--- src/rtl/mux4_rr_arbiter.sv ---
// Round-robin arbiter for four requesters sharing one 4:1 mux datapath.
// Registered one-hot grant and mux select, with an optional hold-time limit against starvation.
module mux4_rr_arbiter #(
    parameter int MAX_HOLD = 16,
    parameter int CNT_W    = 5
) (
    input  logic       clk,
    input  logic       rst,
    input  logic [3:0] req,
    input  logic [3:0] rel,
    output logic [3:0] gnt,
    output logic [1:0] sel,
    output logic       busy
);

    typedef enum logic {IDLE, OWN} state_t;

    localparam logic [CNT_W-1:0] HOLD_LIM = (MAX_HOLD == 0) ? '0 : CNT_W'(MAX_HOLD - 1);
    localparam logic [CNT_W-1:0] HOLD_SAT = '1;

    state_t           state_q, state_d;
    logic [1:0]       last_q, last_d;
    logic [1:0]       sel_q, sel_d;
    logic [3:0]       gnt_q, gnt_d;
    logic             busy_q, busy_d;
    logic [CNT_W-1:0] hold_q, hold_d;

    logic       do_arb;
    logic [1:0] arb_ptr;
    logic [3:0] owner_oh;
    logic       timeout;
    logic [2:0] pick;

    // Returns {found, index}; candidates are scanned ptr+1, ptr+2, ptr+3, ptr so the
    // loop runs backwards and the earliest candidate in search order wins.
    function automatic logic [2:0] rr_pick(input logic [3:0] r, input logic [1:0] ptr);
        logic [2:0] res;
        logic [1:0] idx;
        res = '0;
        for (int k = 4; k >= 1; k--) begin
            idx = ptr + 2'(k);
            if (r[idx]) res = {1'b1, idx};
        end
        return res;
    endfunction

    always_comb begin
        state_d  = state_q;
        last_d   = last_q;
        sel_d    = sel_q;
        gnt_d    = gnt_q;
        busy_d   = busy_q;
        hold_d   = (hold_q == HOLD_SAT) ? hold_q : hold_q + CNT_W'(1);
        do_arb   = 1'b0;
        arb_ptr  = last_q;
        owner_oh = 4'b0001 << sel_q;
        timeout  = (MAX_HOLD != 0) && (hold_q == HOLD_LIM) && (|(req & ~owner_oh));

        case (state_q)
            IDLE: begin
                do_arb  = 1'b1;
                arb_ptr = last_q;
            end
            OWN: begin
                if (rel[sel_q] || !req[sel_q] || timeout) begin
                    do_arb  = 1'b1;
                    arb_ptr = sel_q;
                    last_d  = sel_q;
                end
            end
            default: ;
        endcase

        pick = rr_pick(req, arb_ptr);

        // Re-arbitration happens on the releasing edge itself, so owners hand over without a bubble.
        if (do_arb) begin
            hold_d = '0;
            if (pick[2]) begin
                state_d = OWN;
                sel_d   = pick[1:0];
                gnt_d   = 4'b0001 << pick[1:0];
                busy_d  = 1'b1;
            end else begin
                state_d = IDLE;
                gnt_d   = '0;
                busy_d  = 1'b0;
            end
        end
    end

    always_ff @(posedge clk) begin
        if (rst) begin
            state_q <= IDLE;
            last_q  <= 2'd3;
            sel_q   <= 2'd0;
            gnt_q   <= 4'b0000;
            busy_q  <= 1'b0;
            hold_q  <= '0;
        end else begin
            state_q <= state_d;
            last_q  <= last_d;
            sel_q   <= sel_d;
            gnt_q   <= gnt_d;
            busy_q  <= busy_d;
            hold_q  <= hold_d;
        end
    end

    assign gnt  = gnt_q;
    assign sel  = sel_q;
    assign busy = busy_q;

endmodule

--- config.mk ---
export PLATFORM = ihp-sg13g2
export DESIGN_NAME = mux4_rr_arbiter
export DESIGN_NICKNAME = d
export VERILOG_FILES = /design/src/rtl/mux4_rr_arbiter.sv
export SDC_FILE = /design/constraint.sdc
export NUM_CORES = 1
export LEC_CHECK = 0
export ABC_AREA = 0
export BUFFER_PORTS_ARGS = -buffer_cell sg13g2_buf_2
export CORE_MARGIN = 24
export CORE_UTILIZATION = 34
export CTS_CLUSTER_SIZE = 8
export DETAILED_ROUTE_END_ITERATION = 8
export HOLD_SLACK_MARGIN = 0.02
export SYNTH_ARGS = -nofsm -noshare
export SYNTH_HDL_FRONTEND = slang
export SYNTH_SLANG_ARGS = --single-unit
--- constraint.sdc ---
create_clock -name clk -period 4.5 [get_ports clk]
set_input_delay 0.225 -clock clk [delete_from_list [all_inputs] [get_ports clk]]
set_output_delay 0.225 -clock clk [all_outputs]
set_load 0.01 [all_outputs]
==> results.sh, run 1 <==
export IMPL_status="finished clean"
export IMPL_yosysWarnings=1
export IMPL_clock_sinks=14
export IMPL_multi_input_area_um2=856.4
export IMPL_hp_class="input pin to flop"
export IMPL_yosysTopAreaCell="dfrbpq_1"
export IMPL_cp_common_cell="or3_1"
export IMPL_ys_types=25
export IMPL_placed_cells=130
export IMPL_dr_pass1_iters=4
export IMPL_r2r_start="hold_q[1]"
export IMPL_final_common_cell="buf_2"
export IMPL_die_y_um=116.5
export IMPL_die_w_um=116.5
export IMPL_skew_ns=0.003057
export IMPL_fmax_mhz=533.6
export IMPL_drv_fanout=0
export IMPL_gp_congestion=0.4580
export IMPL_p_per_area_nw_per_um2=151.8
export IMPL_postLayoutCoreUtil_pct=42.67
export IMPL_n_antenna_cell=0
export IMPL_drive_above_1_share_pct=19.55
export IMPL_ir_drop_mv=0.6630
export IMPL_fin_crit_ns=1.874
export IMPL_cts_root_buffer_cell="buf_2"
export IMPL_relSlewSlack_pct=92.01
export IMPL_ctsHoldBuffers=0
export IMPL_ys_seq_area_share_pct=43.00
export IMPL_slew_violations=0
export IMPL_track_usage_pct=3.248
export IMPL_max_stage_delay_ns=0.24
export IMPL_cp_max_fo=5
export IMPL_path_class="flop to flop"
export IMPL_core_area_um2=4380
export IMPL_start_util_pct=36.41
export IMPL_critPathBufInv=0
export IMPL_avgViaCountPerCell=5.774
export IMPL_cpLargestDelayFamily="simple AND/OR/NAND/NOR gates"
export IMPL_yosysTopAreaCellShare_pct=43.00
export IMPL_finalWirelength_um=3005
export IMPL_wl_per_cell_um=22.59
export IMPL_p_leak_nw=161.3
export IMPL_drc=0
export IMPL_synth_area_leaders="dfrbpq_1 43%, mux2_1 5.7%, a21oi_1 5.1%"
export IMPL_r2r_cells=9
export IMPL_ff_latch_area_um2=685.8
export IMPL_die_area_um2=13570
export IMPL_clkTransAtPathRegs_ns=0.08
export IMPL_pre_cts_ws_ns=2.664
export IMPL_crit_path_cell_trace="nand4_1, nand2b_1, nor4_2, o21ai_1, mux2_2, mux2_1, or3_1, or3_1, a21oi_2"
export IMPL_cp_required_ns=4.56
export IMPL_period_share_pct=41.64
export IMPL_drt_iter0_markers=70
export IMPL_cts_resized=0
export IMPL_clk_path_buf_depth=2
export IMPL_clk_latency_ns=0.17
export IMPL_antenna_found_initial=0
export IMPL_grt_start_max_net_pins=9
export IMPL_worstHoldPathCells=2
export IMPL_syn_area_um2=1595
export IMPL_fin_hold_ws_ns=0.1948
export IMPL_tns_ns=0
export IMPL_reg2reg_slack_ns=2.63
export IMPL_fin_ws_ns=2.626
export IMPL_io_pins=17
export IMPL_final_setup_viol_count=0
export IMPL_syn_inst=100
export IMPL_grt_pass1_wl_um=5004
export IMPL_min_delay_start="rst"
export IMPL_finalHoldViolations=0
export IMPL_avgSynthCellArea_um2=15.95
export IMPL_crit_slowest_cell="dfrbpq_1"
export IMPL_hpwl_um=2500
export IMPL_stdcell_count=133
export IMPL_cts_tree="done"
export IMPL_port_buffers=16
export IMPL_grt_pass1_vias=783
export IMPL_fin_nets=145
export IMPL_grt_overflow=0
export IMPL_r2r_end="gnt[0]"
export IMPL_max_cap_viol_count=0
export IMPL_crit_path_start_kind="flop"
export IMPL_arrival_ns=1.93
export IMPL_numCtsBuffers=3
export IMPL_detail_route_antenna_nets=0
export IMPL_syn_to_final_growth_pct=17.18
export IMPL_rsz0062_at_grt="false"
export IMPL_num_vias=768
export IMPL_hold_path_end="gnt[2]"
export IMPL_fp_row_count=17
export IMPL_end_kind="flop"
export IMPL_fill_cells=281
export IMPL_worst_pin_slew_ns=0.2004
export IMPL_postCtsSetupRepairBufs=0
export IMPL_mostFrequentLayoutCells="19 x buf_2, 14 x dfrbpq_1, 14 x tiehi"
export IMPL_tap_cells=0
export IMPL_ys_ff_latch=14
export IMPL_cts_htree_levels=1
==> cells by family after synthesis <==
family / share of synthesized area (%)
compound gates: 11.03
other cells: 0.4551
simple gates: 33.33
flops: 43.00
buf+inv: 2.844
mux: 9.329
==> worst register-to-register path, stage delays in order (launching register included) <==
cell	delay (ns)
dfrbpq_1	0.24
nand4_1	0.21
nand2b_1	0.15
nor4_2	0.22
o21ai_1	0.17
mux2_2	0.19
mux2_1	0.17
or3_1	0.18
or3_1	0.16
a21oi_2	0.06
==> where the power goes <==
part | switching (mW) | internal, mW
Combinational | 0.0304 | 0.0301
Sequential | 0.00701 | 0.179
Clock | 0.0239 | 0.0134
==> stage by stage <==
step / instance area [um^2] / power, mW
floorplan: 1689 / 0.2298
global placement: 1842 / 0.2480
global route: 1869 / 0.2963
CTS: 1869 / 0.2852
finish: 1869 / 0.2837
detailed placement: 1842 / 0.2499
==> worst max path at each step <==
stage / startpoint / cells after the start / to
floorplan: hold_q[0] / 9 / gnt[0]
global placement: sel[1] / 9 / gnt[0]
detailed placement: sel[1] / 9 / gnt[0]
CTS: hold_q[0] / 9 / gnt[0]
global route: hold_q[0] / 9 / gnt[0]
finish: hold_q[1] / 9 / gnt[0]
==> synthesized netlist by cell type <==
| cell type | number |
|---|---|
| and4_1 | 2 |
| and2_1 | 2 |
| a22oi_1 | 1 |
| dfrbpq_1 | 14 |
| or2_2 | 1 |
| nand2_1 | 4 |
| mux2_1 | 5 |
| tiehi | 1 |
| inv_1 | 7 |
| nor2_1 | 5 |
| nand4_1 | 2 |
| nand2b_1 | 6 |
| nor3_1 | 7 |
| nor4_2 | 3 |
| mux2_2 | 1 |
| a21oi_2 | 2 |
| nand3_1 | 4 |
| nor2b_1 | 6 |
| buf_1 | 1 |
| or3_1 | 2 |
| nand3b_1 | 4 |
| mux4_1 | 1 |
| o21ai_1 | 6 |
| or2_1 | 4 |
| a21oi_1 | 9 |
==> final cells by class <==
class / instances / area share [%]
timing repair buffer: 18 / 8.544
inverter: 7 / 2.039
clock buffer: 3 / 1.456
multi-input combinational: 77 / 45.83
tie: 14 / 5.437
sequential: 14 / 36.70
==> routing by layer <==
metal | routed length (um) | up-vias | global-route usage (%)
Metal4 | 66 | 0 | 0
Metal5 | 0 | - | 0
Metal3 | 1053 | 13 | 4.325
Metal2 | 1885 | 333 | 9.286
Metal1 | - | 422 | -
==> state kept, by name, summed over array words and instances (netlist names) <==
name	cells
gnt	4
sel	2
last_q	2
busy	1
hold_q	5
No activity file was read; power rests on OpenSTA's default activity.
==> run 2: changes to the inputs <==
==> constraint.sdc (replaced) <==
create_clock -name clk -period 1.7 [get_ports clk]
set_input_delay 0.085 -clock clk [delete_from_list [all_inputs] [get_ports clk]]
set_output_delay 0.085 -clock clk [all_outputs]
set_load 0.01 [all_outputs]
==> run 2 against run 1 <==
Effect of this change: critical path depth is the same; design area up 9.1%; clock skew up 0.0017 ns; final cell count up 12%; clock power increased to 2.7 times the previous value; via count grew 7.6%; register-to-register slack worse by 2.6 ns; critical path type unchanged; largest power group unchanged.
==> results.sh, run 2 (synthesized netlist as in run 1, its figures left out) <==
export IMPL_status="finished clean"
export IMPL_largest_reg_flops=5
export IMPL_die_area_um2=13570
export IMPL_clk_path_buf_depth=2
export IMPL_multi_input_area_um2=901.8
export IMPL_cp_required_ns=1.76
export IMPL_path_class="flop to flop"
export IMPL_crit_path_cell_trace="nand4_1, nand2b_2, nor4_2, o21ai_1, mux2_2, mux2_1, or3_1, or3_1, a21oi_2"
export IMPL_cts_tree="done"
export IMPL_hpwl_um=2645
export IMPL_slew_violations=0
export IMPL_numCtsBuffers=3
export IMPL_fin_hold_ws_ns=0.05402
export IMPL_period_share_pct=97.11
export IMPL_crit_slowest_cell="dfrbpq_2"
export IMPL_fin_crit_ns=1.651
export IMPL_num_vias=826
export IMPL_track_usage_pct=3.463
export IMPL_mostFrequentLayoutCells="21 x buf_2, 16 x buf_1, 14 x tiehi"
export IMPL_clock_sinks=14
export IMPL_p_leak_nw=151.5
export IMPL_grt_pass1_vias=858
export IMPL_fmax_mhz=605.8
export IMPL_dr_pass1_iters=4
export IMPL_grt_pass1_wl_um=5385
export IMPL_worstHoldPathCells=2
export IMPL_cp_max_fo=4
export IMPL_start_util_pct=36.41
export IMPL_fp_row_count=17
export IMPL_final_common_cell="buf_2"
export IMPL_avgViaCountPerCell=5.544
export IMPL_crit_cells=9
export IMPL_io_pins=17
export IMPL_syn_to_final_growth_pct=27.87
export IMPL_grt_start_max_net_pins=9
export IMPL_tns_ns=0
export IMPL_drive_above_1_share_pct=26.17
export IMPL_tap_cells=0
export IMPL_detail_route_antenna_nets=0
export IMPL_n_antenna_cell=0
export IMPL_fill_cells=280
export IMPL_die_y_um=116.5
export IMPL_wl_per_cell_um=21.83
export IMPL_max_cap_viol_count=0
export IMPL_drv_fanout=0
export IMPL_crit_path_start_kind="flop"
export IMPL_ctsHoldBuffers=0
export IMPL_end_kind="flop"
export IMPL_r2r_cells=9
export IMPL_clk_latency_ns=0.18
export IMPL_ff_latch_area_um2=691.3
export IMPL_arrival_ns=1.71
export IMPL_skew_ns=0.004758
export IMPL_fin_nets=161
export IMPL_clkTransAtPathRegs_ns=0.08
export IMPL_rsz0062_at_grt="true"
export IMPL_gp_congestion=0.4579
export IMPL_drc=0
export IMPL_finalWirelength_um=3252
export IMPL_worst_pin_slew_ns=0.1617
export IMPL_antenna_found_initial=0
export IMPL_cpLargestDelayFamily="simple AND/OR/NAND/NOR gates"
export IMPL_final_setup_viol_count=0
export IMPL_grt_overflow=0
export IMPL_ir_drop_mv=2.741
export IMPL_core_area_um2=4380
export IMPL_finalHoldViolations=0
export IMPL_relSlewSlack_pct=93.55
export IMPL_cp_common_cell="or3_1"
export IMPL_cts_root_buffer_cell="buf_2"
export IMPL_drt_iter0_markers=102
export IMPL_critPathBufInv=0
export IMPL_p_per_area_nw_per_um2=384.2
export IMPL_die_w_um=116.5
export IMPL_top_register="hold_q"
export IMPL_hp_class="input pin to flop"
export IMPL_port_buffers=16
export IMPL_max_stage_delay_ns=0.22
export IMPL_cts_htree_levels=1
## run 2: area by class of cell
class                   count  share of cell area, %
flip-flops and latches     14                  33.90
multi-input cells          77                  44.22
inverters                   7                  1.868
tie cells                  14                  4.982
clock buffers               3                  1.335
repair buffers             34                  13.70
## run 2: routing by layer
metal,vias up,global-route usage [%],wire (um)
Metal1,452,-,-
Metal2,356,9.830,2033
Metal3,18,4.662,1156
Metal4,0,0,61
Metal5,-,0,0
## run 2: report_power, final
part / internal (mW) / switching, mW
clock: 0.0357 / 0.0658
combinational: 0.0974 / 0.0971
sequential: 0.474 / 0.0136
## run 2: per-stage QoR
step / std cells / cell area (um^2) / worst slack [ns] / total power, mW / utilization, %
global route: 149 / 2039 / -0.1103 / 0.8211 / 46.56
detailed placement: 140 / 1916 / -0.003538 / 0.6693 / 43.74
CTS: 144 / 1963 / 0.01145 / 0.7719 / 44.82
finish: 149 / 2039 / 0.04917 / 0.7835 / 46.56
global placement: 140 / 1916 / 0.05068 / 0.6647 / 43.74
floorplan: 113 / 1689 / 0.03227 / 0.6083 / -
## run 2: path summary, 6_finish.rpt
check | start | slack [ns] | to
min | rst | 0.05 | sel[1]
max | hold_q[2] | 0.05 | gnt[0]
min reg2reg | gnt[3] | 0.31 | gnt[3]
max reg2reg | hold_q[2] | 0.05 | gnt[0]
## run 2: repair_timing
item | CTS | global route
setup buffers | 1 | 5
pin swaps | 1 | 16
cloned | 0 | 0
setup endpoints to repair | 2 | 6
gates resized for setup | 4 | 8
==> run 3: changes to the inputs <==
==> constraint.sdc (replaced) <==
create_clock -name clk -period 1.7 [get_ports clk]
set_input_delay 0.34 -clock clk [delete_from_list [all_inputs] [get_ports clk]]
set_output_delay 0.34 -clock clk [all_outputs]
set_load 0.01 [all_outputs]
==> run 3 against run 2 <==
Effect of this change: the flow now finishes with violations (negative setup slack); maximum frequency fell by 4.0%; clock skew fell by 0.0040 ns; total power barely moved; register-to-register slack got worse by 0.07 ns; design area rose by 5.3%; first-iteration DRC count fell by 38%; wire length fell by 0.52%; final cell count rose by 12%; sequential power barely moved; clock-buffer cell count did not move; utilization rose by 2.5 points; non-clock buffer count rose by 18.
==> results.sh, run 3 (synthesized netlist as in run 1, its figures left out) <==
export IMPL_status="finished with violations"
export IMPL_violations="negative setup slack"
export IMPL_fin_nets=179
export IMPL_fin_ws_ns=-0.01985
export IMPL_drt_iter0_markers=63
export IMPL_largest_reg_flops=5
export IMPL_drive_above_1_share_pct=19.16
export IMPL_die_y_um=116.5
export IMPL_crit_slowest_cell="dfrbpq_1"
export IMPL_grt_overflow=0
export IMPL_r2r_cells=11
export IMPL_numCtsBuffers=3
export IMPL_port_buffers=16
export IMPL_end_kind="flop"
export IMPL_worstHoldPathCells=2
export IMPL_metal3_length_um=1197
export IMPL_postLayoutCoreUtil_pct=49.05
export IMPL_num_vias=895
export IMPL_metal4_usage_pct=0
export IMPL_gp_congestion=0.4576
export IMPL_path_class="flop to flop"
export IMPL_dr_pass1_iters=4
export IMPL_max_cap_viol_count=0
export IMPL_drv_fanout=0
export IMPL_combinationalPowerShare_pct=25.5
export IMPL_stdcell_count=167
export IMPL_relSlewSlack_pct=92.89
export IMPL_cp_required_ns=1.76
export IMPL_p_int_mw=0.6122
export IMPL_switching_power_mw=0.1706
export IMPL_die_w_um=116.5
export IMPL_wl_metal4_um=42
export IMPL_clk_latency_ns=0.17
export IMPL_finalHoldViolations=0
export IMPL_grt_util_metal3_pct=5.284
export IMPL_worst_pin_slew_ns=0.1783
export IMPL_n_antenna_cell=0
export IMPL_skew_ns=0.0008061
export IMPL_rsz0062_at_grt="true"
export IMPL_io_pins=17
export IMPL_final_setup_viol_count=4
export IMPL_mostFrequentLayoutCells="34 x buf_1, 20 x buf_2, 14 x tiehi"
export IMPL_hpwl_um=2686
export IMPL_use_metal2_pct=9.524
export IMPL_cts_htree_levels=1
export IMPL_ir_drop_mv=2.089
export IMPL_seq_power_share_pct=62.0
export IMPL_grt_start_max_net_pins=8
export IMPL_track_usage_pct=3.573
export IMPL_fin_crit_ns=1.720
export IMPL_grt_pass1_vias=941
export IMPL_p_leak_nw=146.6
export IMPL_final_common_cell="buf_1"
export IMPL_clkTransAtPathRegs_ns=0.07
export IMPL_crit_path_start_kind="flop"
export IMPL_metal2_length_um=1995
export IMPL_clk_path_buf_depth=2
export IMPL_placed_cells=157
export IMPL_antenna_found_initial=0
export IMPL_period_share_pct=101.2
export IMPL_top_register="hold_q"
export IMPL_cts_root_buffer_cell="buf_2"
export IMPL_p_per_area_nw_per_um2=364.4
export IMPL_fp_row_count=17
export IMPL_busiest_layer="Metal2"
export IMPL_cp_max_fo=5
export IMPL_cts_tree="done"
export IMPL_arrival_ns=1.78
export IMPL_switching_share_pct=21.79
export IMPL_core_area_um2=4380
export IMPL_avgViaCountPerCell=5.359
export IMPL_tap_cells=0
export IMPL_crit_path_cell_trace="nand4_1, nand2b_2, nor4_2, buf_1, nand3b_1, nand3_1, buf_1, a22oi_1, a21oi_2, or3_1, a21oi_2"
export IMPL_fin_hold_ws_ns=0.3109
export IMPL_clock_sinks=14
export IMPL_drc=0
export IMPL_wl_per_cell_um=19.37
export IMPL_hp_class="flop to flop"
export IMPL_detail_route_antenna_nets=0
export IMPL_fill_cells=269
export IMPL_die_area_um2=13570
export IMPL_grt_pass1_wl_um=5688
export IMPL_slew_violations=0
export IMPL_max_stage_delay_ns=0.20
export IMPL_start_util_pct=36.41
export IMPL_fmax_mhz=581.4
export IMPL_syn_to_final_growth_pct=34.70
export IMPL_finalWirelength_um=3235
export IMPL_p_clk_share_pct=12.5
==> run 3: path summary, 6_finish.rpt <==
| path | startpoint | to | slack (ns) |
|---|---|---|---|
| worst min-delay path | gnt[3] | gnt[3] | 0.31 |
| worst max register to register | hold_q[1] | gnt[0] | -0.02 |
| worst min register to register | gnt[3] | gnt[3] | 0.31 |
| worst max-delay path | hold_q[1] | gnt[0] | -0.02 |
==> run 3: critical path, delay by kind of cell (launching register included) <==
family          cells  cell delay [ns]
compound gates      3             0.29
simple gates        6             0.88
buf+inv             2             0.23
flops               1             0.20
==> run 3: power groups by stage <==
stage               logic [mW]  registers, mW  clock network [mW]
floorplan                0.107          0.501                   0
global placement         0.188          0.494                   0
detailed placement       0.191          0.495                   0
CTS                      0.193          0.485               0.103
global route             0.223          0.486               0.113
finish                   0.200          0.485              0.0980
==> run 3: metrics by stage <==
step                      cell area, um^2  setup slack [ns]  power (mW)  setup TNS [ns]
after floorplan                      1689           0.03227      0.6083               0
after global placement               2056          -0.05714      0.6824         -0.2222
after detailed placement             2056           -0.1150      0.6859         -0.4648
after CTS                            2112          -0.01456      0.7817        -0.04092
after global routing                 2148           -0.2082      0.8214          -1.084
final                                2148          -0.01985      0.7829        -0.04061
==> run 3: final cells by class <==
| type | instances | area, um^2 | area share, % |
|---|---|---|---|
| Sequential cell | 14 | 687.7 | 32.01 |
| Clock buffer | 3 | 27.22 | 1.267 |
| Timing Repair Buffer | 52 | 424.6 | 19.76 |
| Multi-Input combinational cell | 77 | 869.1 | 40.46 |
| Tie cell | 14 | 101.6 | 4.730 |
| Inverter | 7 | 38.10 | 1.774 |
==> run 3: metal layers <==
metal / vias up / share of wire (%)
Metal1: 488 / -
Metal2: 398 / 62
Metal3: 9 / 37
Metal4: 0 / 1.3
Metal5: - / 0
==> run 3: repair_timing <==
item | 4_1_cts | 5_1_grt
hold buffers | 0 | 0
gates resized for setup | 2 | 2
pin swaps | 6 | 13
endpoints found under the setup margin | 4 | 6
setup buffers | 3 | 4
